--- config.mk ---
export PLATFORM = asap7
export DESIGN_NAME = inst_queue
export DESIGN_NICKNAME = d
export VERILOG_FILES = /design/src/rtl/inst_queue_pkg.sv /design/src/rtl/inst_queue.sv
export SDC_FILE = /design/constraint.sdc
export NUM_CORES = 2
export LEC_CHECK = 0
export ABC_CLOCK_PERIOD_IN_PS = 2300
export BUFFER_PORTS_ARGS = -buffer_cell BUFx3_ASAP7_75t_R
export CAP_MARGIN = 30
export CELL_PAD_IN_SITES_DETAIL_PLACEMENT = 0
export CELL_PAD_IN_SITES_GLOBAL_PLACEMENT = 1
export CORE_MARGIN = 1.2
export CORE_UTILIZATION = 40
export CORNER = WC
export CTS_BUF_LIST = BUFx8_ASAP7_75t_R
export CTS_CLUSTER_SIZE = 10
export DETAILED_ROUTE_END_ITERATION = 10
export GPL_ROUTABILITY_DRIVEN = 1
export HOLD_SLACK_MARGIN = 2.0
export PLACE_DENSITY_LB_ADDON = 0.1
export SYNTH_ARGS = -nofsm -noshare
export SYNTH_HDL_FRONTEND = slang
export SYNTH_SLANG_ARGS = --single-unit
--- constraint.sdc ---
# times in ps, capacitances in fF
create_clock -name clk -period 2300 [get_ports clk]
set_input_delay 345 -clock clk [delete_from_list [all_inputs] [get_ports clk]]
set_output_delay 345 -clock clk [all_outputs]
set_load 5 [all_outputs]
--- src/rtl/inst_queue_pkg.sv ---
// Shared types and sizes for the fetch-to-decode instruction queue.
package inst_queue_pkg;

  localparam int XLEN     = 64;
  localparam int ILEN     = 32;
  localparam int IQ_DEPTH = 8;

  typedef struct packed {
    logic [XLEN-1:0] pc;
    logic [ILEN-1:0] inst;
  } iq_entry_t;

endpackage

--- src/rtl/inst_queue.sv ---
// Two-wide circular instruction queue between fetch and decode.
// Accepts up to two instructions per cycle and presents the two oldest.
module inst_queue
  import inst_queue_pkg::*;
#(
  parameter int DEPTH = IQ_DEPTH
) (
  input  logic                       clk,
  input  logic                       rst,
  input  logic                       flush_iq_i,
  input  logic                       fetch_valid_i,
  input  logic [XLEN-1:0]            fetch_pc_i,
  input  logic [ILEN-1:0]            fetch_inst0_i,
  input  logic                       fetch_inst1_valid_i,
  input  logic [ILEN-1:0]            fetch_inst1_i,
  output logic                       iq_ready_o,
  input  logic                       stall_decoder_inst0_i,
  output logic                       inst0_f1_valid_o,
  output logic                       inst1_f1_valid_o,
  output logic [XLEN-1:0]            inst0_f1_pc_o,
  output logic [XLEN-1:0]            inst1_f1_pc_o,
  output logic [ILEN-1:0]            inst0_f1_inst_o,
  output logic [ILEN-1:0]            inst1_f1_inst_o,
  output logic [$clog2(DEPTH):0]     iq_count_o
);

  localparam int PW = $clog2(DEPTH) + 1;
  localparam int AW = PW - 1;

  iq_entry_t mem [DEPTH];

  logic [PW-1:0] rd_ptr;
  logic [PW-1:0] wr_ptr;
  logic [PW-1:0] rd_ptr1;
  logic [PW-1:0] wr_ptr1;
  logic [PW-1:0] count;
  logic [PW-1:0] push_amt;
  logic [PW-1:0] pop_amt;
  logic [PW:0]   count_next;
  logic          push;
  iq_entry_t     head0;
  iq_entry_t     head1;

  // Pointer MSB disambiguates full/empty, so the difference is the occupancy.
  assign count   = wr_ptr - rd_ptr;
  assign rd_ptr1 = rd_ptr + PW'(1);
  assign wr_ptr1 = wr_ptr + PW'(1);

  assign iq_ready_o = (count <= PW'(DEPTH - 2));
  assign push       = fetch_valid_i & iq_ready_o & ~flush_iq_i;

  always_comb begin
    push_amt = '0;
    if (push)
      push_amt = fetch_inst1_valid_i ? PW'(2) : PW'(1);
  end

  assign inst0_f1_valid_o = (count != '0);
  assign inst1_f1_valid_o = (count >= PW'(2));

  always_comb begin
    pop_amt = '0;
    if (!stall_decoder_inst0_i)
      pop_amt = PW'(inst0_f1_valid_o) + PW'(inst1_f1_valid_o);
  end

  always_ff @(posedge clk) begin
    if (push) begin
      mem[wr_ptr[AW-1:0]] <= '{pc: fetch_pc_i, inst: fetch_inst0_i};
      if (fetch_inst1_valid_i)
        mem[wr_ptr1[AW-1:0]] <= '{pc: fetch_pc_i + 64'd4,
                                  inst: fetch_inst1_i};
    end
  end

  always_ff @(posedge clk) begin
    if (rst || flush_iq_i) begin
      rd_ptr <= '0;
      wr_ptr <= '0;
    end else begin
      rd_ptr <= rd_ptr + pop_amt;
      wr_ptr <= wr_ptr + push_amt;
    end
  end

  assign head0 = mem[rd_ptr[AW-1:0]];
  assign head1 = mem[rd_ptr1[AW-1:0]];

  assign inst0_f1_pc_o   = inst0_f1_valid_o ? head0.pc   : '0;
  assign inst0_f1_inst_o = inst0_f1_valid_o ? head0.inst : '0;
  assign inst1_f1_pc_o   = inst1_f1_valid_o ? head1.pc   : '0;
  assign inst1_f1_inst_o = inst1_f1_valid_o ? head1.inst : '0;

  assign iq_count_o = count;

  // Underflow wraps to a huge value, so one bound catches both directions.
  assign count_next = {1'b0, count} + {1'b0, push_amt} - {1'b0, pop_amt};

  always_ff @(posedge clk) begin
    if (!rst && !flush_iq_i)
      assert (count_next <= (PW+1)'(DEPTH));
  end

endmodule

=== Word level (Yosys, flattened, before mapping) ===
Memories as Yosys holds them, arrays and structs flattened. A register that Yosys moved wholly into a read port is not among the register bits.
Cells that the tools add are included.

* Bits in registers: 8
* Bits in writable memories: 768
* Memories: 1

{| class="wikitable"
|+ Memories
! memory !! words !! bits a word !! read ports !! clocked after memory_dff !! wr ports !! line !! source
|-
| mem || 8 || 96 || 2 || 1 || 2 || inst_queue.sv:30 || <nowiki>iq_entry_t mem [DEPTH];</nowiki>
|}

* Add/sub/neg operators: 7
* Magnitude comparators: 2
* Muxes and demuxes: 13
* Bitwise operators: 3
* Reductions and logical operators: 2

{| class="wikitable"
|+ Operators by type and width
! cell !! count
|-
| 64-bit two-way mux || 2
|-
| 64-bit by 3-bit adder with 64-bit output (second input constant) || 1
|-
| 32-bit two-way mux || 2
|-
| 4-bit by 2-bit adder with 4-bit output || 2
|-
| 3-bit by 1-bit adder with 3-bit output (second input constant) || 2
|-
| 2-bit two-way mux || 3
|-
| 1-bit two-way mux || 5
|-
| 4-bit by 2-bit greater-or-equal comparator with 1-bit output (second input constant) || 1
|-
| 4-bit by 3-bit less-or-equal comparator with 1-bit output (second input constant) || 1
|-
| 4-bit nonzero test || 1
|-
| 4-bit subtractor || 1
|-
| 3-bit two-way mux || 1
|-
| 1-bit by 1-bit adder with 2-bit output || 1
|-
| 1-bit AND || 2
|-
| 1-bit logical OR || 1
|-
| 1-bit NOT || 1
|}

=== Depth between registers and ports, before layout ===
* Word-level depth: 6
* Gate-level depth with buffers: 18
* Mapped depth without buffers: 10

=== Least setup slack after synthesis ===
No wires, ideal clock.

* Path type: reg2out
* From: reg rd_ptr[1]
* To: out inst1_f1_pc_o[20]
* Arrival: 906.3 ps
* Required time: 1955.0 ps
* Setup slack: 1048.7 ps
* Stages on the path, launching flop included: 12
* Path buffers: 7
* Cells stage by stage: DFFHQNx1 -> INVx1 -> BUFx2 -> BUFx2 -> BUFx2 -> BUFx2 -> FAx1 -> OR4x1 -> BUFx2 -> BUFx2 -> BUFx2 -> OA21x2

* Longest elaborated chain between the ends: 3
* Elaborated cells on any way between the ends: 5
* Those cells by class: add/sub: 2; order compare: 1; mux: 1; memory: 1

{| class="wikitable"
|+ RTL lines
! item !! line !! source
|-
| start, declared || inst_queue.sv:32 || <nowiki>logic [PW-1:0] rd_ptr;</nowiki>
|-
| start signal, assigned || inst_queue.sv:81 || <nowiki>rd_ptr <= rd_ptr + pop_amt;</nowiki>
|-
| 4-bit subtractor || inst_queue.sv:45 || <nowiki>assign count = wr_ptr - rd_ptr;</nowiki>
|-
| net iq_count_o[1] || inst_queue.sv:24 || <nowiki>output logic [$clog2(DEPTH):0] iq_count_o</nowiki>
|-
| 4-bit by 2-bit greater-or-equal comparator with 1-bit output || inst_queue.sv:59 || <nowiki>assign inst1_f1_valid_o = (count >= PW'(2));</nowiki>
|-
| net inst1_f1_valid_o || inst_queue.sv:19 || <nowiki>output logic inst1_f1_valid_o,</nowiki>
|-
| 64-bit two-way mux || inst_queue.sv:91 || <nowiki>assign inst1_f1_pc_o = inst1_f1_valid_o ? head1.pc : '0;</nowiki>
|-
| end, declared || inst_queue.sv:21 || <nowiki>output logic [XLEN-1:0] inst1_f1_pc_o,</nowiki>
|}

The timed path passes the listed nets, and every way through them passes these cells.

=== Final worst setup path ===
* From: reg rd_ptr[1]
* To: out inst0_f1_pc_o[23]

* Longest elaborated chain between the ends: 3

{| class="wikitable"
|+ RTL lines
! item !! line !! source
|-
| 4-bit subtractor || inst_queue.sv:45 ||
|-
| 4-bit nonzero test || inst_queue.sv:58 || <nowiki>assign inst0_f1_valid_o = (count != '0);</nowiki>
|-
| 64-bit two-way mux || inst_queue.sv:89 || <nowiki>assign inst0_f1_pc_o = inst0_f1_valid_o ? head0.pc : '0;</nowiki>
|-
| end, declared || inst_queue.sv:20 || <nowiki>output logic [XLEN-1:0] inst0_f1_pc_o,</nowiki>
|}

Every way passes these cells.

==> impl_metrics.env <==
export IMPL_status="finished, violations left"
export IMPL_violations="slew limit"
export IMPL_nets=6710
export IMPL_skew_ps=12.8
export IMPL_p_leak_nw=11400
export IMPL_fin_crit_sh_pct=69.6
export IMPL_yosysMostFrequentCell="BUFx2"
export IMPL_dpl_hpwl_mm=19.7
export IMPL_grt_pass1_wl_mm=45.6
export IMPL_instances_no_fill=7083
export IMPL_via_count=74387
export IMPL_gr_usage_all_layers_pct=16.8
export IMPL_htreeDepth=3
export IMPL_grt_max_degree=97
export IMPL_syn_area_sq_um=842
export IMPL_start_util_pct=40.3
export IMPL_synth_seq_cells=776
export IMPL_slew_viol_final=27
export IMPL_ir_drop_mv=0.512
export IMPL_wl_per_cell_um=4.86
export IMPL_coreArea_sq_um=2090
export IMPL_syn_to_final_growth_pct=1.51
export IMPL_synth_area_leaders="DFFHQNx1, OA211x2, BUFx2"
export IMPL_cts_setup_buffers=0
export IMPL_crit_fanout=85
export IMPL_via_per_inst=10.5
export IMPL_yosysSeqAreaShare_pct=26.9
export IMPL_critPathRequiredTime_ps=1955
export IMPL_hold_viol_final=0
export IMPL_hold_class="reg -> reg"
export IMPL_cts_made_buffers=110
export IMPL_clk_pin_slew_worst_paths_ps=22
export IMPL_synth_cell_types=46
export IMPL_root_buffer="BUFx8"
export IMPL_ios=333
export IMPL_synthArstFlopShare_pct=0
export IMPL_wl_m3_mm=16.2
export IMPL_clk_latency_ps=155
export IMPL_setup_tns_final_ps=0
export IMPL_synth_commonest_cells="BUFx2, DFFHQNx1, OA211x2"
export IMPL_cts_sinks=776
export IMPL_wirelength_mm=34.4
export IMPL_antenna_left=0
export IMPL_drive_above_1_share_pct=41.0
export IMPL_grt_setup_unrepaired="no"
export IMPL_worstSetupPathType="reg -> out"
export IMPL_gp_congestion=0.595
export IMPL_synth_avg_cell_area_sq_um=0.121
export IMPL_ctsHoldBuffers=0
export IMPL_powerDensity_nw_per_um2=1130
export IMPL_die_area_sq_um=2330
export IMPL_drc_errors=0
export IMPL_cts_tree="done"
export IMPL_drt_pass1_iterations=5
export IMPL_setup_viol=0
export IMPL_wl_m4_mm=4.53
export IMPL_timing_fmax_ghz=0.624
export IMPL_antenna_cells=0
export IMPL_cts_resized=0
export IMPL_synth_area_leader_cell="DFFHQNx1"
export IMPL_rows=169
export IMPL_synth_top_cell_area_share_pct=26.9
export IMPL_syn_inst=6947
export IMPL_cp_end_kind="primary output"
export IMPL_grt_pass1_vias=60505
export IMPL_worstMarginPinSlew_ps=330
export IMPL_grt_ovfl_total=0
export IMPL_dp_cells=6884
export IMPL_syn_num_nets=7082
export IMPL_yosys_most_used_dff="DFFHQNx1"
export IMPL_clockBufferDepth=3
export IMPL_yosysWarningCount=1
export IMPL_critPathLaunchType="flip-flop"
export IMPL_drt_iter0_markers=1874
export IMPL_layout_min_cycle_time_ps=1601
export IMPL_die_height_um=48.3
export IMPL_slew_headroom_pct=-3.08
export IMPL_wl_m2_mm=12.6
export IMPL_fp_dieW_um=48.3
export IMPL_worstPathArrival_ps=1256
export IMPL_drv_cap=0
export IMPL_portBuffers=332
placed cells by master, fill, tap and decap left out, types with 49 or more instances in the layout:
cell,n
OA21x2,322
AND3x1,224
OR2x2,84
NAND2x1,481
AND2x2,489
AO221x1,143
AO22x1,86
AO32x1,185
OA31x2,262
AND4x1,130
INVx1,691
AO31x2,86
OR3x1,203
BUFx3,364
AO21x1,567
OA211x2,665
OAI21x1,200
BUFx8,145
AOI21x1,64
BUFx2,54
DFFHQNx1,772
NOR2x1,58
OR4x1,49
metrics by stage:
stage                     hold WS (ps)  setup WS [ps]  util (%)  cell area (sq um)  power, mW
after floorplan                   80.4           1049         -                842      0.627
after detailed placement          84.7            910      39.6                826      0.668
after global placement            84.1            918      39.5                826      0.668
after global routing              92.7            668      40.9                855      0.984
after CTS                         87.0            733      40.9                854      0.958
final                             88.8            699      40.9                855      0.962
cells by family after synthesis:
logic type | count (synthesis) | synth area share (%)
AOI/OAI and AO/OA | 2696 | 40.6
and+or+nand+nor | 1783 | 19.2
buffers and inverters | 1619 | 11.9
DFF | 776 | 26.9
xor gates and xnor gates | 72 | 1.37
adders and majority gates | 1 | 0.0242
flip-flops by register name (all words and copies together), names as in the netlist:
signal / flops
wr_ptr: 4
mem: 768
rd_ptr: 4
metal layers:
metal | part of all wire, % | vias to the layer above | GRT usage [%]
M1 | - | 24211 | -
M2 | 37 | 42800 | 38.9
M3 | 47 | 6574 | 33.9
M4 | 13 | 784 | 5.84
M5 | 3.0 | 16 | 3.31
M6 | 0.012 | 2 | 0
M7 | 0 | - | 0
power by group:
part | switching, mW | total (mW) | internal [mW] | leakage [nW]
clock network | 0.130 | 0.300 | 0.169 | 500
registers | 0.0270 | 0.407 | 0.378 | 2220
logic | 0.118 | 0.255 | 0.129 | 8690
total | 0.275 | 0.962 | 0.676 | 11400
final cells by class:
cell class	instances	area [sq um]
clock inverters	52	2.42
fillers	10543	1230
clock buffers	145	25.4
multi-input cells	4552	515
inverters	652	28.8
repair buffers	483	44.3
flip-flops and latches	776	226
well taps	423	12.3
path summary, 6_finish.rpt:
kind | startpoint | end | slack, ps | cells past startpoint
setup / recovery | rd_ptr[1] | inst0_f1_pc_o[23] | 699 | 9
hold / removal | mem[6][34] | mem[6][34] | 89 | 1
setup reg to reg | rd_ptr[1] | mem[1][59] | 920 | 9
hold reg to reg | mem[6][34] | mem[6][34] | 89 | 1
critical path: stages, from the launching register on:
cell      delay (ps)
DFFHQNx3         184
BUFx5            140
BUFx5            148
BUFx5            150
BUFx6f           101
NOR2x1            55
AO21x1            41
AO221x1           43
OA211x2           58
BUFx3             40
(Power assumes the default switching activity.)
